**src/rtl/matriz_loader.sv**
```systemverilog
// ---------------------------------------------------------------------------
// matriz_loader
//
// Front end for the determinant units. Elements arrive one byte per
// valid/ready handshake in row-major order and are packed into a
// DIM_MAX x DIM_MAX bus. Element (i,j) occupies bits
// [(i*DIM_MAX + j)*ELEM_W +: ELEM_W]. Only the top-left NxN block is ever
// written; every other position stays zero, so the downstream blocks can
// always work on the full bus.
//
// Ports
//   clk          : system clock, rising edge
//   rst          : synchronous, active-high reset
//   start        : one-cycle pulse that begins a load of dimension 'size'
//   size         : matrix dimension N, legal 2..DIM_MAX, sampled with start
//   in_valid     : in_data carries an element
//   in_data      : element byte (raw bits)
//   in_ready     : an element is accepted this cycle if in_valid is high
//   matriz_A     : packed matrix, row-major
//   matrix_valid : matriz_A holds a complete NxN matrix
//   busy         : a load is in progress
//   done         : one-cycle pulse the cycle after the last element lands
//   size_err     : one-cycle pulse after a start with an illegal size
// ---------------------------------------------------------------------------
module matriz_loader #(
    parameter int ELEM_W  = 8,
    parameter int DIM_MAX = 5
) (
    input  logic                                clk,
    input  logic                                rst,
    input  logic                                start,
    input  logic [2:0]                          size,
    input  logic                                in_valid,
    input  logic [ELEM_W-1:0]                   in_data,
    output logic                                in_ready,
    output logic [DIM_MAX*DIM_MAX*ELEM_W-1:0]   matriz_A,
    output logic                                matrix_valid,
    output logic                                busy,
    output logic                                done,
    output logic                                size_err
);

    localparam int BUS_W = DIM_MAX * DIM_MAX * ELEM_W;
    localparam int IDX_W = $clog2(DIM_MAX * DIM_MAX);

    typedef enum logic [1:0] {
        S_IDLE = 2'd0,
        S_LOAD = 2'd1,
        S_FULL = 2'd2
    } state_t;

    state_t             state_q, state_d;
    logic [2:0]         n_q, n_d;
    logic [2:0]         row_q, row_d;
    logic [2:0]         col_q, col_d;
    logic [BUS_W-1:0]   mat_q, mat_d;
    logic               done_q, done_d;
    logic               size_err_q, size_err_d;

    logic               start_ok;
    logic               accept;
    logic               last_elem;
    logic [IDX_W-1:0]   wr_idx;

    // Dimensions 0, 1 and anything above DIM_MAX are rejected.
    function automatic logic size_legal(input logic [2:0] s);
        return (s >= 3'd2) && (32'(s) <= DIM_MAX);
    endfunction

    always_ff @(posedge clk) begin
        if (rst) begin
            state_q    <= S_IDLE;
            n_q        <= '0;
            row_q      <= '0;
            col_q      <= '0;
            mat_q      <= '0;
            done_q     <= 1'b0;
            size_err_q <= 1'b0;
        end else begin
            state_q    <= state_d;
            n_q        <= n_d;
            row_q      <= row_d;
            col_q      <= col_d;
            mat_q      <= mat_d;
            done_q     <= done_d;
            size_err_q <= size_err_d;
        end
    end

    always_comb begin
        state_d    = state_q;
        n_d        = n_q;
        row_d      = row_q;
        col_d      = col_q;
        mat_d      = mat_q;
        done_d     = 1'b0;
        size_err_d = 1'b0;

        start_ok   = start && size_legal(size);
        accept     = (state_q == S_LOAD) && in_valid;
        last_elem  = (row_q == n_q - 3'd1) && (col_q == n_q - 3'd1);
        wr_idx     = IDX_W'(row_q) * IDX_W'(DIM_MAX) + IDX_W'(col_q);

        if (start_ok) begin
            // A legal start always wins over a same-edge handshake: the
            // byte on in_data is dropped along with any partial matrix.
            mat_d   = '0;
            n_d     = size;
            row_d   = '0;
            col_d   = '0;
            state_d = S_LOAD;
        end else begin
            // An illegal start only flags; any load in progress carries on.
            if (start) begin
                size_err_d = 1'b1;
            end
            if (accept) begin
                mat_d[32'(wr_idx) * ELEM_W +: ELEM_W] = in_data;
                if (last_elem) begin
                    row_d   = '0;
                    col_d   = '0;
                    state_d = S_FULL;
                    done_d  = 1'b1;
                end else if (col_q == n_q - 3'd1) begin
                    col_d = '0;
                    row_d = row_q + 3'd1;
                end else begin
                    col_d = col_q + 3'd1;
                end
            end
        end
    end

    assign in_ready     = (state_q == S_LOAD);
    assign busy         = (state_q == S_LOAD);
    assign matrix_valid = (state_q == S_FULL);
    assign matriz_A     = mat_q;
    assign done         = done_q;
    assign size_err     = size_err_q;

endmodule

```
**config.mk**
```make
export PLATFORM = asap7
export DESIGN_NAME = matriz_loader
export DESIGN_NICKNAME = d
export VERILOG_FILES = /design/src/rtl/matriz_loader.sv
export SDC_FILE = /design/constraint.sdc
export NUM_CORES = 1
export LEC_CHECK = 0
export ABC_AREA = 1
export BUFFER_PORTS_ARGS = -buffer_cell BUFx4_ASAP7_75t_R
export CAP_MARGIN = 20
export CORE_AREA = 1 1 18.1 25.1
export CORNER = TC
export CTS_CLUSTER_DIAMETER = 25
export DETAILED_ROUTE_END_ITERATION = 6
export DIE_AREA = 0 0 19.1 26.1
export GPL_ROUTABILITY_DRIVEN = 0
export GPL_TIMING_DRIVEN = 0
export PLACE_DENSITY_LB_ADDON = 0.05
export SLEW_MARGIN = 5
export SYNTH_ARGS = -nofsm -noshare
export SYNTH_HDL_FRONTEND = slang
export SYNTH_SLANG_ARGS = --single-unit
```
**constraint.sdc**
```tcl
# times in ps, capacitances in fF
create_clock -name clk -period 660 [get_ports clk]
set_input_delay 33 -clock clk [delete_from_list [all_inputs] [get_ports clk]]
set_output_delay 33 -clock clk [all_outputs]
set_load 2 [all_outputs]
```
==> results.json, run 1 <==
{
  "status": "finished, final reports clean",
  "dieHeight_um": 26.1,
  "clockBufferDepth": 3,
  "wirelength_mm": 4.29,
  "ant_nets": 0,
  "slowest_delay_ps": 84,
  "end_kind": "flip-flop",
  "synth-seq-cells": 213,
  "post-cts-setup-buffers": 0,
  "path_cells": "BUFx2, INVx1, FAx1, NAND2x1, AOI21x1, OAI21x1, OAI21x1, NAND2x2, NOR2x2, BUFx3, NAND2x2, NOR2x1, NOR3x1",
  "synthToLayoutAreaGrowth_pct": 20.7,
  "stdcell_count": 1751,
  "finalCritPeriodShare_pct": 81.4,
  "post_cts_resize_count": 0,
  "relSlewSlack_pct": 62.3,
  "cts_tree": "built",
  "grt_pass1_wl_mm": 6.27,
  "post_drt_wl_per_cell_um": 2.45,
  "ys.flop_type": "DFFHQNx1",
  "synth_cell_types": 35,
  "via_per_inst": 6.52,
  "tns_ps": 0,
  "drive_above_1_share_pct": 33.3,
  "hold_class": "in2reg",
  "fp.dieW_um": 19.1,
  "r2r-end": "matriz_A[63]",
  "synth_compound_area_share_pct": 22.7,
  "cts_htree_levels": 1,
  "final_nets": 1584,
  "synth_fa_ha_area_share_pct": 0.126,
  "dieArea_um2": 499,
  "grt_max_degree": 25,
  "syn_area_um2": 161,
  "initial_core_util_pct": 39.8,
  "power_density_nw_per_um2": 3810,
  "grtUsageTotal_pct": 10.3,
  "fmaxAchievable_ghz": 1.86,
  "cts_buffers": 13,
  "yosys_warnings": 1,
  "synthSimpleGateAreaFrac_pct": 25.6,
  "peakVddDrop_mv": 1.62,
  "setup_viol": 0,
  "crit_fanout": 10,
  "clock_sinks": 213,
  "m2_length_mm": 1.74,
  "synth-xor-area-share_pct": 1.69,
  "fin_crit_ps": 537,
  "tightest_slew_ps": 121,
  "leakagePower_uw": 0.211,
  "cpMaxStageDelayCell": "FAx1",
  "clock-root-buffer": "BUFx8",
  "hold_buffers": 11,
  "arrival_ps": 605,
  "crit_family": "simple AND/OR/NAND/NOR gates",
  "crit_required_ps": 727,
  "vias": 11400,
  "r2r-start": "col_q[1]",
  "num-fill-cells": 2267,
  "synthArstFlopShare_pct": 0,
  "ioPinCount": 220,
  "cts.reportedPaths.clkPinSlew_ps": 17,
  "syn-num-nets": 1338,
  "core_area_um2": 405,
  "rsz0062_at_grt": "no",
  "synth_comb_area_leader": "simple AND/OR/NAND/NOR gates",
  "grt_pass1_vias": 10500,
  "min-delay-start": "rst",
  "startpoint_type": "flip-flop",
  "syn_area_per_cell_um2": 0.122,
  "worstSkewPairLatency_ps": 83,
  "dr.pass1.iters": 4,
  "max_cap_viol_count": 0,
  "antenna_cells": 0,
  "wl_m4_um": 327,
  "hold-path-endpoint": "state_q[0]",
  "seqCellArea_um2": 62.1,
  "critical_path_class": "reg2reg",
  "post-route-drc-count": 0,
  "hold_ws_ps": 4.74,
  "dpl.cell_count": 1717,
  "num_rows": 88,
  "r2r_slack_ps": 123,
  "finalMaxSlewViolations": 0,
  "finClkSkew_ps": 7.69,
  "synth_cells": 1322,
  "drt_iter0_markers": 194,
  "min_delay_path_depth": 4,
  "hold_viol_final": 0,
  "cp_num_buf_inv": 3,
  "multi_input_area_um2": 80.9,
  "port_buffers": 219,
  "grt_overflow_total": 0,
  "dp_hpwl_mm": 3.39,
  "r2r.worst_path.cells": 13,
  "seq_area_frac_synth_pct": 38.5,
  "wl_m3_mm": 2.13
}
## state kept, by name, summed over array words and instances (netlist names)
register,cells
row_q,3
done,1
col_q,3
state_q,2
matriz_A,200
size_err,1
n_q,3
## cells by family (layout without fill, tap and decap cells)
logic type	Yosys count	in the layout
and+or+nand+nor	420	420
buffers and inverters	338	591
DFF	213	213
adders and majority gates	1	1
AOI/OAI and AO/OA	333	333
xor gates and xnor gates	17	17
## metal layers
layer,part of all wire (%),track usage [%]
M2,40,23.2
M3,50,21.8
M6,0,0
M7,0,0
M4,7.6,3.08
M5,2.2,1.83
## metrics by stage
step                      worst slack, ps  util, %  power (µW)  instance area [µm²]
after floorplan                       185        -         444                  161
after global placement                124     46.6         460                  189
after detailed placement              124     46.6         460                  189
after CTS                             126     48.0         747                  195
after global routing                 99.8     48.1         757                  195
final                                 123     48.1         742                  195
## worst max path at each step
stage,slack [ps],cells after the start,to,start
6_report,123,13,matriz_A[63],col_q[1]
5_1_grt,100,13,matriz_A[61],col_q[1]
4_1_cts,126,13,matriz_A[62],col_q[1]
3_5_place_dp,124,13,matriz_A[62],col_q[1]
3_3_place_gp,124,13,matriz_A[62],col_q[1]
2_1_floorplan,185,14,matriz_A[59],col_q[1]
## cells in the mapped netlist (5+ instances only)
master	count	area (µm²)
OR3x1	12	1.05
BUFx6f	6	0.875
OA21x2	46	4.69
DFFHQNx1	213	62.1
OAI21x1	122	14.2
BUFx3	8	0.700
AND2x2	68	5.95
NAND2x1	83	7.26
NOR3x1	6	0.962
AND3x1	51	4.46
BUFx4f	7	0.816
AO21x1	57	4.99
INVx1	260	11.4
NAND3x1	10	1.60
OR2x2	6	0.525
NOR2x2	25	3.65
BUFx2	41	2.99
XOR2x2	14	2.25
NAND2x2	11	1.60
INVx2	9	0.525
OR4x1	7	0.714
AOI21x1	92	10.7
OA211x2	12	1.40
NOR2x1	132	11.5
NOR3x2	5	1.46
## power breakdown
part	internal, µW	total, µW	switching [µW]
combinational	19.4	61.9	42.3
clock	156	294	138
sequential	384	385	0.962
## layout by cell type, fill, tap and decap left out, types with 4 or more instances in the layout
| cell type | count |
|---|---|
| AND2x2 | 68 |
| AND3x1 | 51 |
| AO21x1 | 57 |
| AOI21x1 | 92 |
| BUFx10 | 4 |
| BUFx16f | 10 |
| BUFx2 | 54 |
| BUFx3 | 8 |
| BUFx4 | 219 |
| BUFx4f | 10 |
| BUFx6f | 6 |
| DFFHQNx1 | 213 |
| INVx1 | 260 |
| INVx2 | 9 |
| NAND2x1 | 83 |
| NAND2x2 | 11 |
| NAND3x1 | 10 |
| NOR2x1 | 132 |
| NOR2x2 | 25 |
| NOR3x1 | 6 |
| NOR3x2 | 5 |
| OA211x2 | 12 |
| OA21x2 | 46 |
| OAI21x1 | 122 |
| OR2x2 | 6 |
| OR3x1 | 12 |
| OR4x1 | 7 |
| XOR2x2 | 14 |
## worst reg2reg max path: cells and delay by family, from the launching register on
family                     cells  stage delay (ps)
AOI/OAI and AO/OA              3              111
adders and majority gates      1               85
buffers and inverters          3               95
DFF                            1               50
and+or+nand+nor                6              182
## area by class of cell
cell class,instances,area share (%)
repair buffers,231,11.9
multi-input cells,771,41.5
well taps,176,2.63
inverters,273,6.26
clock inverters,1,0.0748
clock buffers,21,2.55
plain buffers,65,3.16
flip-flops and latches,213,31.9
Power figures use the tool's default switching activity.
==> run 2: changes to the inputs <==
ABC_AREA = 0   (was 1)
CORE_AREA = 1 1 17.4 24.1   (was 1 1 18.1 25.1)
DIE_AREA = 0 0 18.4 25.1   (was 0 0 19.1 26.1)
clock period = 470 ps   (was 660 ps; I/O delays follow)
==> results.json, run 2 <==
{
  "initial_core_util_pct": 39.5,
  "max_cap_viol_count": 0,
  "synth_cell_types": 35,
  "synthTopCellsByArea": "DFFHQNx1, NOR2x1, INVx1",
  "clock-root-buffer": "BUFx8",
  "place_ws_ps": -35.9,
  "drt_iter0_markers": 210,
  "crit_fanout": 7,
  "syn_area_um2": 148,
  "synth_common_cells": "INVx1, DFFHQNx1, NOR2x1",
  "startpoint_type": "flip-flop",
  "cp_num_buf_inv": 4,
  "grt_overflow_total": 0,
  "clkPwrFrac_pct": 38.7,
  "swShare_pct": 24.0,
  "synthToLayoutAreaGrowth_pct": 24.4,
  "fin_crit_ps": 460,
  "fp.dieW_um": 18.4,
  "port_buffers": 217,
  "ys.flop_type": "DFFHQNx1",
  "grt_max_degree": 25,
  "largest_register_ff_count": 200,
  "cts_htree_levels": 1,
  "cpMaxStageDelayCell": "DFFHQNx1",
  "dr.pass1.iters": 3,
  "syn_area_per_cell_um2": 0.122,
  "vias": 11500,
  "relSlewSlack_pct": 74.0,
  "tightest_slew_ps": 83.1,
  "yosys_warnings": 1,
  "fmaxAchievable_ghz": 2.18,
  "hold_viol_final": 0,
  "clock_sinks": 213,
  "peakVddDrop_mv": 4.62,
  "arrival_ps": 525,
  "clockBufferDepth": 3,
  "p_int_uw": 769,
  "syn-num-nets": 1231,
  "yosysTopAreaCell": "DFFHQNx1",
  "worstSkewPairLatency_ps": 80,
  "ant_nets": 0,
  "path_cells": "BUFx6f, NOR2x2, FAx1, BUFx3, XNOR2x1, XNOR2x1, AND3x4, OR3x1, BUFx6f, OR4x1, BUFx6f, NAND2x1, OA211x2",
  "synth_most_common_cell": "INVx1",
  "num_rows": 85,
  "crit_family": "simple AND/OR/NAND/NOR gates",
  "synth-seq-cells": 213,
  "synthArstFlopShare_pct": 0,
  "wirelength_mm": 4.18,
  "synth_cells": 1215,
  "final_nets": 1506,
  "comb_power_share_pct": 7.8,
  "post-route-drc-count": 0,
  "dp_hpwl_mm": 3.17,
  "final_common_cell": "BUFx4",
  "hold_class": "in2reg",
  "grt_pass1_vias": 10700,
  "total_power_uw": 1010,
  "post_drt_wl_per_cell_um": 2.51,
  "cts_tree": "built",
  "slowest_delay_ps": 57,
  "critical_path_class": "reg2reg",
  "cts.reportedPaths.clkPinSlew_ps": 16,
  "dieHeight_um": 25.1,
  "grtUsageTotal_pct": 10.5,
  "via_per_inst": 6.88,
  "grt_pass1_wl_mm": 6.18,
  "crit_required_ps": 535,
  "power_density_nw_per_um2": 5490,
  "finClkSkew_ps": 6.33,
  "core_area_um2": 376,
  "drive_above_1_share_pct": 37.0,
  "cts_buffers": 13,
  "dieArea_um2": 462,
  "finalMaxSlewViolations": 0,
  "end_kind": "flip-flop",
  "p_switching_uw": 243,
  "antenna_cells": 0,
  "seq_area_frac_synth_pct": 41.9,
  "layout_common_cells": "BUFx4, INVx1, DFFHQNx1",
  "seq_power_share_pct": 53.5,
  "cp_common_cell": "BUFx6f",
  "setup_slack_ps": 10.4,
  "finalCritPeriodShare_pct": 97.8,
  "leakagePower_uw": 0.208,
  "setup_viol": 0,
  "synth_top_area_share_pct": 41.9,
  "ioPinCount": 220,
  "status": "finished, final reports clean"
}
==> run 2: logic make-up after synthesis <==
group / share of synthesized area, %
adders and majority gates: 0.226
DFF: 41.9
AOI/OAI and AO/OA: 16.7
and+or+nand+nor: 27.5
xor gates and xnor gates: 1.99
buffers and inverters: 11.7
==> run 2: worst reg2reg max path, stage delays in order (launching register included) <==
cell      delay (ps)
DFFHQNx1          57
BUFx6f            25
NOR2x2            13
FAx1              19
BUFx3             29
XNOR2x1           32
XNOR2x1           41
AND3x4            43
OR3x1             38
BUFx6f            24
OR4x1             55
BUFx6f            32
NAND2x1           11
OA211x2           28
==> run 2: worst paths after layout <==
path | depth (start not counted) | end | start | slack [ps]
setup / recovery | 13 | matriz_A[192] | row_q[0] | 10
hold / removal | 4 | size_err | start | 8
setup reg to reg | 13 | matriz_A[192] | row_q[0] | 10
hold reg to reg | 1 | state_q[1] | state_q[1] | 60
==> run 2: repair_timing <==
action | in CTS | in global routing
hold endpoints to repair | 25 | 1
setup buffers | 6 | 12
gates resized for setup | 3 | 9
endpoints found under the setup margin | 193 | 90
hold buffers | 23 | 1
pin swaps | 2 | 5
cloned | 0 | 1
==> run 2: final cells by class <==
class                   instances  area, µm²
plain buffers                  92       7.98
clock buffers                  20       4.64
clock inverters                 1      0.117
fillers                      2129        191
inverters                     219       9.64
multi-input cells             691       69.3
flip-flops and latches        213       62.1
well taps                     170       4.96
repair buffers                260       25.6
==> run 2: stage by stage <==
stage	cell area (µm²)	setup TNS [ps]	cells	utilization [%]	hold WS [ps]
floorplan	149	0	1215	-	18.2
global placement	176	-4409	1602	46.8	46.9
detailed placement	176	-4534	1602	46.8	47.3
CTS	183	0	1652	48.7	0.866
global route	184	-0.548	1666	49.1	4.33
finish	184	0	1666	49.1	7.87
==> run 2: per-layer routing <==
metal | routed length (µm) | GRT usage (%) | up-vias
M7 | 0 | 0 | -
M6 | 0 | 0 | 0
M5 | 87 | 1.91 | 0
M4 | 326 | 2.69 | 99
M3 | 2130 | 22.7 | 568
M2 | 1640 | 23.6 | 6270
M1 | - | - | 4532
==> run 2: power groups by stage <==
stage / registers [µW] / clock network, µW / logic (µW)
final: 542 / 392 / 78.8
after detailed placement: 561 / 0 / 74.2
after CTS: 543 / 394 / 78.0
after floorplan: 561 / 0 / 52.5
after global routing: 541 / 410 / 82.4
after global placement: 561 / 0 / 74.2
==> run 3: changes to the inputs <==
ABC_AREA = 1   (was 0)
BUFFER_PORTS_ARGS = -buffer_cell BUFx2_ASAP7_75t_R   (was -buffer_cell BUFx4_ASAP7_75t_R)
CORE_AREA = 1 1 18.1 25.1   (was 1 1 17.4 24.1)
DIE_AREA = 0 0 19.1 26.1   (was 0 0 18.4 25.1)
SETUP_SLACK_MARGIN = 10.0   (was default)
==> results.json, run 3 (same netlist as run 1, synthesis figures left out) <==
{
  "vias": 11900,
  "wl_m3_mm": 2.16,
  "grt_pass1_wl_mm": 6.35,
  "cpMaxStageDelayCell": "DFFHQNx1",
  "cts_buffers": 13,
  "port_buffers": 219,
  "finalCritPeriodShare_pct": 97.3,
  "cts_tree": "built",
  "final_nets": 1669,
  "cts.reportedPaths.clkPinSlew_ps": 16,
  "dpl_cell_area_um2": 183,
  "fp.dieW_um": 19.1,
  "grt_pass1_vias": 10800,
  "via_per_inst": 6.48,
  "layout_common_cells": "BUFx2, INVx1, DFFHQNx1",
  "arrival_ps": 525,
  "antenna_cells": 0,
  "largest_register_ff_count": 200,
  "clock-root-buffer": "BUFx8",
  "drive_above_1_share_pct": 37.8,
  "startpoint_type": "flip-flop",
  "clock_sinks": 213,
  "post_drt_wl_per_cell_um": 2.38,
  "hold_viol_final": 0,
  "ant_nets": 0,
  "hold_ws_ps": 3.99,
  "finClkSkew_ps": 10.4,
  "m2_length_mm": 1.73,
  "num-fill-cells": 2321,
  "power_density_nw_per_um2": 5120,
  "core_area_um2": 405,
  "final_cell_area_um2": 199,
  "num_rows": 88,
  "rsz0062_at_grt": "yes",
  "tightest_slew_ps": 130,
  "stdcell_count": 1834,
  "fin_crit_ps": 457,
  "worstSkewPairLatency_ps": 85,
  "dr.pass1.iters": 3,
  "end_kind": "flip-flop",
  "wl_m4_um": 350,
  "fmaxAchievable_ghz": 2.19,
  "grtUsageTotal_pct": 10.4,
  "crit_required_ps": 537,
  "initial_core_util_pct": 39.8,
  "finalMaxSlewViolations": 0,
  "multi_input_area_um2": 82.7,
  "grt_overflow_total": 0,
  "synthToLayoutAreaGrowth_pct": 23.1,
  "setup_viol": 0,
  "max_cap_viol_count": 0,
  "post-route-drc-count": 0,
  "cp_num_buf_inv": 6,
  "dpl.cell_count": 1717,
  "slowest_delay_ps": 69,
  "status": "finished, final reports clean",
  "dp_hpwl_mm": 3.36,
  "crit_fanout": 10,
  "dieArea_um2": 499,
  "cts_htree_levels": 1,
  "hold_class": "in2reg",
  "clockBufferDepth": 3,
  "peakVddDrop_mv": 2.54,
  "grt_max_degree": 24,
  "ioPinCount": 220,
  "dieHeight_um": 26.1,
  "path_cells": "BUFx3, NAND2x1, AND2x2, BUFx4f, NAND2x1, AOI21x1, OAI21x1, INVx4, BUFx6f, NAND2x2, NAND3x2, BUFx12f, NOR3x2, BUFx6f, AND2x2, NOR2x2",
  "seqCellArea_um2": 62.1,
  "drt_iter0_markers": 150,
  "critical_path_class": "reg2reg",
  "relSlewSlack_pct": 59.3,
  "wirelength_mm": 4.36,
  "crit_family": "simple AND/OR/NAND/NOR gates",
  "final_common_cell": "BUFx2",
  "leakagePower_uw": 0.213
}
==> run 3: path summary, 6_finish.rpt <==
kind / from / slack (ps) / cells after the start / endpoint
worst max register to register: col_q[0] / 13 / 16 / matriz_A[118]
worst min register to register: matriz_A[54] / 53 / 1 / matriz_A[54]
worst min-delay path: in_data[7] / 4 / 5 / matriz_A[143]
worst max-delay path: col_q[0] / 13 / 16 / matriz_A[118]
==> run 3: stage by stage <==
step,worst slack (ps),setup TNS [ps],util (%),power (µW)
global placement,-44.8,-4236,45.1,644
detailed placement,-46.2,-4510,45.1,644
global route,-5.23,-16.3,49.0,1040
finish,12.8,0,49.0,1020
floorplan,10.8,0,-,624
CTS,7.29,0,47.3,1020
==> run 3: area by class of cell <==
class,count,share of cell area (%)
Multi-Input combinational cell,773,41.7
Clock buffer,18,2.17
Clock inverter,2,0.110
Tap cell,176,2.58
Buffer,65,3.41
Inverter,273,6.25
Sequential cell,213,31.3
Timing Repair Buffer,314,12.6
==> run 3: layer usage <==
layer / track usage (%) / part of all wire [%] / up-vias
M7: 0 / 0 / -
M6: 0 / 0 / 0
M5: 2.11 / 2.8 / 0
M4: 2.97 / 8.0 / 109
M3: 22.0 / 50 / 538
M2: 23.2 / 40 / 6501
M1: - / - / 4740
==> run 3: timing repair <==
item,in CTS,in global routing
gates resized for setup,23,55
pin swaps,7,36
setup buffers,20,45
cloned,4,4
endpoints found under the setup margin,186,167
hold buffers,21,3
endpoints found under the hold margin,21,3
==> run 3: power breakdown <==
| group | internal (µW) | switching [µW] | leakage, µW | total [µW] |
|---|---|---|---|---|
| clock | 192 | 190 | 0.00683 | 382 |
| combinational | 31.5 | 62.2 | 0.160 | 93.9 |
| sequential | 539 | 1.38 | 0.0466 | 541 |
==> run 3: worst min-delay path: stages <==
cell and delay, ps:
BUFx2 15, BUFx2 21, NAND2x1 14, AOI21x1 10, OA21x2 17
